**src/rtl/aurora_hls_nfc_pkg.sv**
```systemverilog
// Shared constants and state encoding for the Aurora NFC pause arbiter.
package aurora_hls_nfc_pkg;

  localparam logic [15:0] NFC_XOFF = 16'hFFFF;
  localparam logic [15:0] NFC_XON  = 16'h0000;

  typedef enum logic [1:0] {
    IDLE      = 2'd0,
    SEND_XOFF = 2'd1,
    PAUSED    = 2'd2,
    SEND_XON  = 2'd3
  } nfc_state_e;

  function automatic logic nfc_state_sends(input nfc_state_e s);
    return (s == SEND_XOFF) || (s == SEND_XON);
  endfunction

  function automatic logic [15:0] nfc_state_word(input nfc_state_e s);
    return (s == SEND_XOFF) ? NFC_XOFF : NFC_XON;
  endfunction

endpackage

```
**src/rtl/aurora_hls_nfc_refresh_timer.sv**
```systemverilog
// Down-counter that pulses expire after REFRESH_CYCLES enabled cycles; inert when REFRESH_CYCLES is 0.
module aurora_hls_nfc_refresh_timer #(
  parameter int REFRESH_CYCLES = 4096
) (
  input  logic clk,
  input  logic rst_n,
  input  logic clear,
  input  logic load,
  input  logic enable,
  output logic expire
);

  localparam int TW = (REFRESH_CYCLES < 2) ? 1 : $clog2(REFRESH_CYCLES + 1);
  localparam logic [TW-1:0] LOAD_VAL = TW'(REFRESH_CYCLES);
  localparam logic [TW-1:0] ONE      = TW'(1);

  logic [TW-1:0] cnt_q, cnt_d;

  always_comb begin
    cnt_d = cnt_q;
    if (clear) begin
      cnt_d = '0;
    end else if (load) begin
      cnt_d = LOAD_VAL;
    end else if (enable && (cnt_q != '0)) begin
      cnt_d = cnt_q - ONE;
    end
  end

  always_ff @(posedge clk or negedge rst_n) begin
    if (!rst_n) begin
      cnt_q <= '0;
    end else begin
      cnt_q <= cnt_d;
    end
  end

  // Terminal count is 1 so the resend leaves PAUSED after exactly REFRESH_CYCLES cycles.
  assign expire = (REFRESH_CYCLES != 0) && enable && (cnt_q == ONE);

endmodule

```
**src/rtl/aurora_hls_nfc_arbiter.sv**
```systemverilog
// Merges NUM_REQ pause requests onto one Aurora NFC stream: XOFF on first request,
// XON once all release, periodic XOFF refresh while paused, saturating event counters.
//
// state     | meaning
// IDLE      | link not paused, no word pending
// SEND_XOFF | XOFF word presented, waiting for tready (initial or refresh)
// PAUSED    | partner paused, refresh timer running while want holds
// SEND_XON  | XON word presented, waiting for tready
module aurora_hls_nfc_arbiter
  import aurora_hls_nfc_pkg::*;
#(
  parameter int NUM_REQ        = 4,
  parameter int REFRESH_CYCLES = 4096,
  parameter int COUNT_WIDTH    = 32
) (
  input  logic                   clk,
  input  logic                   rst_n,
  input  logic                   channel_up,
  input  logic [NUM_REQ-1:0]     req_xoff,
  output logic                   s_axi_nfc_tvalid,
  input  logic                   s_axi_nfc_tready,
  output logic [15:0]            s_axi_nfc_tdata,
  output logic                   paused,
  output logic [NUM_REQ-1:0]     cause_mask,
  output logic [COUNT_WIDTH-1:0] xoff_count,
  output logic [COUNT_WIDTH-1:0] xon_count,
  output logic [COUNT_WIDTH-1:0] refresh_count
);

  nfc_state_e             state_q, state_d;
  logic                   refresh_q, refresh_d;
  logic                   paused_q, paused_d;
  logic [NUM_REQ-1:0]     cause_q, cause_d;
  logic [COUNT_WIDTH-1:0] xoff_cnt_q, xoff_cnt_d;
  logic [COUNT_WIDTH-1:0] xon_cnt_q, xon_cnt_d;
  logic [COUNT_WIDTH-1:0] ref_cnt_q, ref_cnt_d;

  logic want;
  logic tmr_load, tmr_en, tmr_clr, tmr_expire;

  function automatic logic [COUNT_WIDTH-1:0] sat_inc(input logic [COUNT_WIDTH-1:0] v);
    return (&v) ? v : v + 1'b1;
  endfunction

  assign want    = (|req_xoff) & channel_up;
  assign tmr_en  = (state_q == PAUSED) && want;
  assign tmr_clr = !channel_up;

  aurora_hls_nfc_refresh_timer #(
    .REFRESH_CYCLES(REFRESH_CYCLES)
  ) u_refresh_timer (
    .clk   (clk),
    .rst_n (rst_n),
    .clear (tmr_clr),
    .load  (tmr_load),
    .enable(tmr_en),
    .expire(tmr_expire)
  );

  always_comb begin
    state_d    = state_q;
    refresh_d  = refresh_q;
    paused_d   = paused_q;
    cause_d    = cause_q;
    xoff_cnt_d = xoff_cnt_q;
    xon_cnt_d  = xon_cnt_q;
    ref_cnt_d  = ref_cnt_q;
    tmr_load   = 1'b0;
    // Link down discards any pending word; the core drops it, so nothing is counted.
    if (!channel_up) begin
      state_d   = IDLE;
      refresh_d = 1'b0;
      paused_d  = 1'b0;
    end else begin
      case (state_q)
        IDLE: begin
          if (want) begin
            state_d   = SEND_XOFF;
            refresh_d = 1'b0;
            cause_d   = req_xoff;
          end
        end
        SEND_XOFF: begin
          if (s_axi_nfc_tready) begin
            state_d  = PAUSED;
            paused_d = 1'b1;
            tmr_load = 1'b1;
            if (refresh_q) ref_cnt_d  = sat_inc(ref_cnt_q);
            else           xoff_cnt_d = sat_inc(xoff_cnt_q);
          end
        end
        PAUSED: begin
          if (!want) begin
            state_d = SEND_XON;
          end else if (tmr_expire) begin
            state_d   = SEND_XOFF;
            refresh_d = 1'b1;
          end
        end
        SEND_XON: begin
          if (s_axi_nfc_tready) begin
            state_d   = IDLE;
            paused_d  = 1'b0;
            xon_cnt_d = sat_inc(xon_cnt_q);
          end
        end
        default: state_d = IDLE;
      endcase
    end
  end

  always_ff @(posedge clk or negedge rst_n) begin
    if (!rst_n) begin
      state_q    <= IDLE;
      refresh_q  <= 1'b0;
      paused_q   <= 1'b0;
      cause_q    <= '0;
      xoff_cnt_q <= '0;
      xon_cnt_q  <= '0;
      ref_cnt_q  <= '0;
    end else begin
      state_q    <= state_d;
      refresh_q  <= refresh_d;
      paused_q   <= paused_d;
      cause_q    <= cause_d;
      xoff_cnt_q <= xoff_cnt_d;
      xon_cnt_q  <= xon_cnt_d;
      ref_cnt_q  <= ref_cnt_d;
    end
  end

  assign s_axi_nfc_tvalid = nfc_state_sends(state_q);
  assign s_axi_nfc_tdata  = nfc_state_word(state_q);
  assign paused           = paused_q;
  assign cause_mask       = cause_q;
  assign xoff_count       = xoff_cnt_q;
  assign xon_count        = xon_cnt_q;
  assign refresh_count    = ref_cnt_q;

endmodule

```
**config.mk**
```make
export PLATFORM = asap7
export DESIGN_NAME = aurora_hls_nfc_arbiter
export DESIGN_NICKNAME = d
export VERILOG_FILES = /design/src/rtl/aurora_hls_nfc_pkg.sv /design/src/rtl/aurora_hls_nfc_refresh_timer.sv /design/src/rtl/aurora_hls_nfc_arbiter.sv
export SDC_FILE = /design/constraint.sdc
export NUM_CORES = 1
export LEC_CHECK = 0
export ABC_CLOCK_PERIOD_IN_PS = 620
export BUFFER_PORTS_ARGS = -buffer_cell BUFx2_ASAP7_75t_R
export CORE_MARGIN = 0.5
export CORE_UTILIZATION = 56
export CORNER = TC
export CTS_CLUSTER_DIAMETER = 50
export DETAILED_ROUTE_END_ITERATION = 16
export GPL_TIMING_DRIVEN = 1
export PLACE_DENSITY = 0.91
export SLEW_MARGIN = 20
export SYNTH_ARGS = -nofsm -noshare
export SYNTH_HDL_FRONTEND = slang
export SYNTH_HIERARCHICAL = 1
export SYNTH_MINIMUM_KEEP_SIZE = 0
export SYNTH_SLANG_ARGS = --single-unit
```
**constraint.sdc**
```tcl
# times in ps, capacitances in fF
create_clock -name clk -period 620 [get_ports clk]
set_clock_uncertainty 15 [all_clocks]
set_input_delay 31 -clock clk [delete_from_list [all_inputs] [get_ports clk]]
set_output_delay 31 -clock clk [all_outputs]
set_load 3 [all_outputs]
```
==> results of run 1 <==
[worst max-delay path, delay by kind of cell (launching register included)]
kind,cells,cell delay [ps]
DFF,1,75
xor gates and xnor gates,1,34
and+or+nand+nor,5,279
[kinds of logic (layout without fill, tap and decap cells)]
group           after synthesis  after routing  synth area share, %
compound gates               64             64                7.904
flops                       117            117                48.57
xor+xnor                     63             63                11.08
other cells                   2            117              0.09580
buf+inv                     141            294                7.744
simple gates                232            232                24.60
[final cells by class]
class | count | area (um2) | share of cell area [%]
Tap cell | 94 | 2.741 | 2.424
Timing Repair Buffer | 145 | 10.60 | 9.373
Sequential cell | 117 | 44.35 | 39.22
Multi-Input combinational cell | 359 | 39.80 | 35.20
Clock buffer | 19 | 3.718 | 3.288
Tie cell | 117 | 5.118 | 4.526
Clock inverter | 13 | 1.604 | 1.418
Inverter | 117 | 5.147 | 4.551
[per-stage QoR]
stage,worst slack [ps],instance area [um2],cells,hold slack [ps]
floorplan,248.3,96.34,734,-5.163
global placement,226.4,106.4,930,36.25
detailed placement,217.3,106.4,930,35.94
CTS,210.7,113.1,981,6.069
global route,198.0,113.1,981,4.141
finish,206.7,113.1,981,7.155
[registers in the layout, indices dropped and copies added (netlist names)]
name and count:
xon_count 32, xoff_count 32, u_refresh_timer/cnt_q 13, refresh_count 32, state_q 2, refresh_q 1, paused 1, cause_mask 4
[per-layer routing]
layer | track usage (%) | vias to the layer above | routed length [um]
M4 | 4.502 | 81 | 184
M5 | 2.615 | 0 | 44
M6 | 0 | 0 | 0
M1 | - | 2424 | -
M3 | 23.34 | 465 | 879
M2 | 25.22 | 3542 | 605
M7 | 0 | - | 0
[report_power, final]
group	leakage, uW	switching [uW]	internal [uW]
logic	0.0612	61.9	42.5
registers	0.0195	15.1	179
clock network	0.00692	105	134
total	0.0876	182	356
[cells in the final DEF (no fill, tap or decap), types with 20 or more instances in the layout]
master         n
AND2x2        23
DFFASRHQNx1  117
TIEHIx1      117
OR4x1         43
NOR2x1        23
BUFx2        143
AND3x1        20
OR3x1         48
INVx1        115
XNOR2x2       62
NAND2x1       20
[worst paths after layout]
kind                                         from                end  slack (ps)  depth (start not counted)
worst max-delay path               xoff_count[24]     xoff_count[22]         207                          6
worst min-delay path             s_axi_nfc_tready             paused           7                          4
worst max register to register     xoff_count[24]     xoff_count[22]         207                          6
worst min register to register  refresh_count[31]  refresh_count[31]          44                          1
max in group asynchronous                   rst_n      xoff_count[3]         509                          4
min in group asynchronous                   rst_n  refresh_count[22]          11                          4
==> metrics.cfg, run 1 <==
[outcome]
status=finished clean

[yosys]
yosys-top-cells-count=DFFASRHQNx1 (117), INVx1 (115), XNOR2x2 (62)
synth_seq_area_share_pct=48.57
yosysUniqueCellTypes=39
syn-mean-instance-area_um2=0.1475
synth.most_common_cell=DFFASRHQNx1
synth_area_leaders=DFFASRHQNx1 (49%), XNOR2x2 (11%), INVx1 (5.5%), OR4x1 (4.8%), OR3x1 (4.6%)
async_reset_ff_share_pct=100.0
syn_inst=619
syn_area_um2=91.32
synth_top_area_share_pct=48.57
ys_ff_latch=117
ys_warn_count=33
yosys.area.top_type=DFFASRHQNx1
synthFlopType=DFFASRHQNx1

[timing]
worst_pin_slew_ps=235.3
max_freq_mhz=2419
hold_viol=0
tns_ps=0
finalCriticalPeriod_ps=413.3
slew_headroom_pct=26.47
fin_crit_sh_pct=66.67
rsz0062_at_grt=no
setup_viol=0
slew_viol_final=0

[detailed_routing]
wl_per_cell_um=1.747
vias=6512
first_iter_violations=138
drc=0
drtAntennaViolNets=0
postRouteWirelength_um=1714
firstDrtPassIters=4
viasPerCell=6.638

[die]
ios=126
num_rows=47
die_w_um=13.77
core_area_um2=161.0
die_y_um=13.77
dieArea_um2=189.6
initial_core_util_pct=56.70

[grt]
grt_pass1_wl_um=2822
grt_util_all_layers_pct=11.35
grt_pass1_vias=6143
grt_max_degree=79
grt_overflow=0

[run]
drv_cap=0

[place]
dpl.hpwl_um=1246
port_buffers=125
gp_congestion=0.5709

[critical_path]
cp-end-kind=flip-flop
crit_fanout=10
max_stage_delay_ps=75
start_kind=flip-flop
crit_path_top_delay_cell=DFFASRHQNx1
cp.required_ps=679
critPathKind=reg -> reg
critPathArrivalTime_ps=472
cpMostUsedCell=OR4x1
cp_cell_sequence=OR4x1 > OR5x1 > OR4x1 > NAND2x1 > OR2x2 > XNOR2x2

[cts]
cts.root.buffer_cell=BUFx4
post_cts_resize_count=0
clkTransAtPathRegs_ps=15
cts_sinks=117
clockBufferDepth=2
clk_latency_ps=84
cts_tree=done
ctsHoldBuffers=19
htreeDepth=4
cts_buffers=17
post-cts-setup-buffer-count=0

[layout]
finish.utilization_pct=70.22
n_fill_cell=803
drive_gt1_share_pct=34.95
synthToLayoutAreaGrowth_pct=23.84
final_nets=882
diodes=0

[power_and_ir_drop]
power.density_nw_per_um2=4753
total_leakage_power_uw=0.08765
power_uw=537.5
max-vdd-ir-drop_mv=1.652

[worst_hold_path]
hold_path_class=in -> reg

Note: power is estimated with default switching activity, not from simulation.
==> run 2, diff against run 1 <==
ABC_CLOCK_PERIOD_IN_PS = 390   (was 620)
clock period = 390 ps   (was 620 ps; I/O delays follow)
==> run 2 against run 1 <==
  * Combinational power grew 68%
  * Via count grew 0.38%
  * Highest routed layer unchanged
  * Power grew 68%
  * Largest cell class unchanged
  * Largest power group unchanged
  * Critical endpoint unchanged
==> metrics.cfg, run 2 (synthesis results as in run 1) <==
[timing]
hold_slack_ps=9.137  ; +1.981 ps
rsz0062_at_grt=yes
hold_viol=0  ; unchanged
slew_viol_final=0  ; unchanged
finalCriticalPeriod_ps=384.2  ; -29.10 ps
worst_pin_slew_ps=186.2  ; -49.10 ps
slew_headroom_pct=41.82  ; +15 points
max_freq_mhz=2603  ; +7.6%
setup_viol=0  ; unchanged
fin_crit_sh_pct=98.52  ; +32 points
worst_slack_ps=5.758  ; -200.9 ps

[detailed_routing]
vias=6537  ; +0.38%
drtAntennaViolNets=0  ; unchanged
first_iter_violations=172  ; +25%
viasPerCell=6.492  ; -2.2%
wl_per_cell_um=1.716  ; -1.8%
drc=0  ; unchanged
postRouteWirelength_um=1728  ; +0.82%
firstDrtPassIters=6  ; +2

[outcome]
status=finished clean

[cts]
cts_tree=done
htreeDepth=4  ; unchanged
cts_buffers=17  ; unchanged
post-cts-setup-buffer-count=0  ; unchanged
clk_latency_ps=83  ; about the same
clkTransAtPathRegs_ps=13  ; about the same
cts.root.buffer_cell=BUFx4
post_cts_resize_count=0  ; unchanged
clockBufferDepth=2  ; unchanged
cts_sinks=117  ; unchanged

[grt]
grt_max_degree=77  ; -2.5%
grt_util_all_layers_pct=11.64  ; +0.30 points
grt_pass1_wl_um=2901  ; +2.8%
grt_pass1_vias=6413  ; +4.4%
grt_overflow=0  ; unchanged

[die]
dieArea_um2=189.6  ; unchanged
initial_core_util_pct=56.70  ; unchanged
num_rows=47  ; unchanged
die_y_um=13.77  ; unchanged
core_area_um2=161.0  ; unchanged
die_w_um=13.77  ; unchanged
ios=126  ; unchanged

[run]
drv_cap=0  ; unchanged

[layout]
diodes=0  ; unchanged
drive_gt1_share_pct=36.80  ; +1.9 points
mostFrequentLayoutCells=BUFx2 (154), DFFASRHQNx1 (117), TIEHIx1 (117), INVx1 (115), XNOR2x2 (62)
design_area_um2=115.7  ; +2.3%
final_common_cell=BUFx2
final_nets=910  ; +3.2%
synthToLayoutAreaGrowth_pct=26.66
fin_cells=1007  ; +2.7%

[power_and_ir_drop]
max-vdd-ir-drop_mv=2.903  ; +76%
power.density_nw_per_um2=7805  ; +64%
power_uw=902.8  ; +68%
total_leakage_power_uw=0.09290  ; +6.0%

[place]
gp_congestion=0.5679  ; -0.53%
pre_cts_ws_ps=11.99  ; -205.3 ps
detailed_place.area_um2=108.1  ; +1.6%
dp.cells=949  ; +2.0%
port_buffers=125  ; unchanged
dpl.hpwl_um=1253  ; +0.63%

[critical_path]
start_kind=flip-flop
critPathArrivalTime_ps=443  ; -29 ps
crit_path_top_delay_cell=DFFASRHQNx1
crit_fanout=9  ; -1
cp_cell_sequence=OR4x1 > OR5x1 > OR4x1 > NAND2x1 > OR2x2 > XNOR2x2
critPathKind=reg -> reg
cp.required_ps=449  ; -230 ps
cpMostUsedCell=OR4x1
cp-end-kind=flip-flop
max_stage_delay_ps=68  ; -7 ps

[worst_hold_path]
hold_path_class=in -> async

run 2: final timing paths:
kind	start	end	cells after the start	slack [ps]
hold reg to reg	refresh_count[31]	refresh_count[31]	1	45
min in group clk	channel_up	xon_count[0]	6	13
setup / recovery	xoff_count[27]	xoff_count[22]	6	6
hold / removal	rst_n	refresh_count[22]	5	9
setup reg to reg	xoff_count[27]	xoff_count[22]	6	6
max in group asynchronous	rst_n	u_refresh_timer/cnt_q[4]	6	294
run 2: timing repair:
action                                  4_1_cts  5_1_grt
hold endpoints to repair                     60        1
hold buffers                                 27        1
endpoints found under the setup margin        0        2
run 2: final cells by class:
class	count	area [um2]
tap	94	2.741
clock buffer	30	5.526
multi-input combinational	359	39.80
timing repair buffer	173	12.98
fill	773	45.37
tie	117	5.118
inverter	117	5.147
sequential	117	44.35
run 2: metrics by stage:
stage	TNS, ps	util, %
3_3_place_gp	0	67.13
6_report	0	71.82
4_1_cts	0	71.78
2_1_floorplan	0	-
3_5_place_dp	0	67.13
5_1_grt	-3.870	71.82
run 2: layer usage:
metal / vias up / track usage [%] / routed length [um]
M7: - / 0 / 0
M3: 473 / 24.44 / 907
M2: 3497 / 25.18 / 577
M6: 0 / 0 / 0
M1: 2479 / - / -
M4: 88 / 4.461 / 193
M5: 0 / 2.961 / 49
run 2: power by group:
part | total (uW) | switching (uW) | internal [uW] | leakage (uW)
Combinational | 175 | 102 | 72.9 | 0.0654
Clock | 418 | 135 | 283 | 0.00800
Sequential | 309 | 23.7 | 286 | 0.0195
run 2: critical path, delay by kind of cell (launching register included):
kind	cells	cell delay, ps
XOR/XNOR	1	34
flip-flops	1	68
AND/OR/NAND/NOR	5	257
==> run 3, diff against run 2 <==
CORE_UTILIZATION = 30   (was 56)
CTS_BUF_LIST = BUFx16f_ASAP7_75t_R   (was unset)
PLACE_DENSITY = 0.6   (was 0.91)
==> run 3 against run 2 <==
  * Sequential power about the same
  * Clock power grew 12%
  * Die area is 79% higher
  * Power is 5.2% higher
  * Critical path type unchanged
  * Largest power group unchanged
==> metrics.cfg, run 3 (synthesis results as in run 1) <==
[place]
port_buffers=125  ; unchanged
dpl.hpwl_um=1364  ; +8.8%
dp.cells=985  ; +3.8%
pre_cts_ws_ps=-3.141  ; -15.13 ps
detailed_place.area_um2=109.3  ; +1.1%
gp_congestion=0.5193  ; -8.6%

[timing]
fin_crit_sh_pct=97.28  ; -1.2 points
finalCriticalPeriod_ps=379.4  ; -4.863 ps
max_freq_mhz=2636  ; +1.3%
worst_pin_slew_ps=184.1  ; -2.079 ps
slew_headroom_pct=42.47  ; +0.65 points
rsz0062_at_grt=yes
worst_slack_ps=10.62  ; +4.863 ps
setup_viol=0  ; unchanged
slew_viol_final=0  ; unchanged
hold_viol=0  ; unchanged

[grt]
grt_max_degree=43  ; -44%
grt_pass1_wl_um=2983  ; +2.8%
grt_util_all_layers_pct=6.852  ; -4.8 points
grt_pass1_vias=6038  ; -5.8%
grt_overflow=0  ; unchanged

[critical_path]
cp_cell_sequence=OR4x1 > OR5x1 > OR4x2 > NAND2x1 > OR4x1 > OA21x2
cpMostUsedCell=OR4x1
crit_family=simple AND/OR/NAND/NOR gates
start_kind=flip-flop
crit_path_top_delay_cell=OR4x2
critPathKind=reg -> reg
crit_buf_inv=0  ; unchanged
max_stage_delay_ps=68  ; about the same
cp-end-kind=flip-flop
cp.required_ps=413  ; -36 ps
critPathArrivalTime_ps=402  ; -41 ps
crit_fanout=10  ; +1

[layout]
final_nets=899  ; -1.2%
fin_cells=1030  ; +2.3%
drive_gt1_share_pct=35.81  ; -0.99 points
diodes=0  ; unchanged
n_fill_cell=1490  ; +93%
final_common_cell=BUFx2
finish.utilization_pct=38.81  ; -33 points
synthToLayoutAreaGrowth_pct=27.69
mostFrequentLayoutCells=BUFx2 (139), INVx1 (118), DFFASRHQNx1 (117), TIEHIx1 (117), XNOR2x2 (62)
design_area_um2=116.6  ; +0.81%

[detailed_routing]
first_iter_violations=159  ; -7.6%
wl_m4_um=163  ; -16%
viasPerCell=6.268  ; -3.4%
vias=6456  ; -1.2%
wl_m3_um=881  ; -2.9%
m2Wirelength_um=736  ; +28%
drtAntennaViolNets=0  ; unchanged
postRouteWirelength_um=1830  ; +5.9%
firstDrtPassIters=3  ; -3
wl_per_cell_um=1.777  ; +3.5%
drc=0  ; unchanged

[cts]
clkTransAtPathRegs_ps=11  ; -2 ps
clk_latency_ps=59  ; -24 ps
htreeDepth=4  ; unchanged
cts_sinks=117  ; unchanged
clockBufferDepth=2  ; unchanged
post-cts-setup-buffer-count=0  ; unchanged
cts_buffers=17  ; unchanged
cts_tree=done
cts.root.buffer_cell=BUFx16f

[power_and_ir_drop]
max-vdd-ir-drop_mv=4.198  ; +45%
power_uw=949.5  ; +5.2%
power.density_nw_per_um2=8143  ; +4.3%
total_leakage_power_uw=0.09360  ; +0.76%

[die]
ios=126  ; unchanged
die_w_um=18.45  ; +34%
initial_core_util_pct=30.39  ; -26 points
die_y_um=18.45  ; +34%
core_area_um2=300.5  ; +87%
num_rows=64  ; +36%
dieArea_um2=340.3  ; +79%

[outcome]
status=finished clean

[run]
drv_cap=0  ; unchanged

[worst_hold_path]
hold_path_class=in -> reg

[run 3: per-stage QoR]
stage                     hold slack, ps  setup TNS, ps
final                              4.664              0
after global routing               3.994         -1.944
after detailed placement           30.99         -4.056
after global placement             30.61              0
after CTS                         0.1563              0
after floorplan                   -16.66              0
[run 3: repair_timing]
action                     in CTS  in global routing
pin swaps                       0                  0
gates resized for setup         1                  0
setup endpoints to repair       7                  2
hold endpoints to repair       50                  0
hold buffers                   15                  0
[run 3: worst min-delay path, stage by stage]
cell and delay (ps):
BUFx2 21, AND4x1 26, AOI21x1 14, NOR2x1 11
[run 3: final cells by class]
| cell class | instances | area [um2] | area share, % |
|---|---|---|---|
| Inverter | 117 | 5.147 | 4.414 |
| Tap cell | 128 | 3.732 | 3.201 |
| Tie cell | 117 | 5.118 | 4.389 |
| Sequential cell | 117 | 44.35 | 38.04 |
| Clock buffer | 17 | 5.453 | 4.677 |
| Clock inverter | 13 | 0.7144 | 0.6127 |
| Timing Repair Buffer | 162 | 12.26 | 10.52 |
| Multi-Input combinational cell | 359 | 39.82 | 34.15 |
[run 3: final timing paths]
check,startpoint,to,slack [ps],cells past startpoint
min in group asynchronous,rst_n,refresh_count[8],13,5
max in group asynchronous,rst_n,xoff_count[12],262,5
worst max-delay path,xoff_count[27],xoff_count[19],11,6
worst max register to register,xoff_count[27],xoff_count[19],11,6
worst min-delay path,s_axi_nfc_tready,xon_count[0],5,4
worst min register to register,xoff_count[31],xoff_count[31],45,1
[run 3: routing by layer]
metal | GRT usage [%] | part of all wire, % | up-vias
M7 | 0 | 0 | -
M6 | 0 | 0 | 0
M5 | 2.133 | 2.6 | 0
M4 | 2.967 | 8.9 | 67
M3 | 13.08 | 48 | 332
M2 | 15.57 | 40 | 3600
M1 | - | - | 2457
[run 3: report_power, final]
group	leakage [uW]	total, uW	switching [uW]	internal [uW]
clock network	0.00929	470	167	303
logic	0.0648	172	100	71.8
registers	0.0195	307	20.7	286
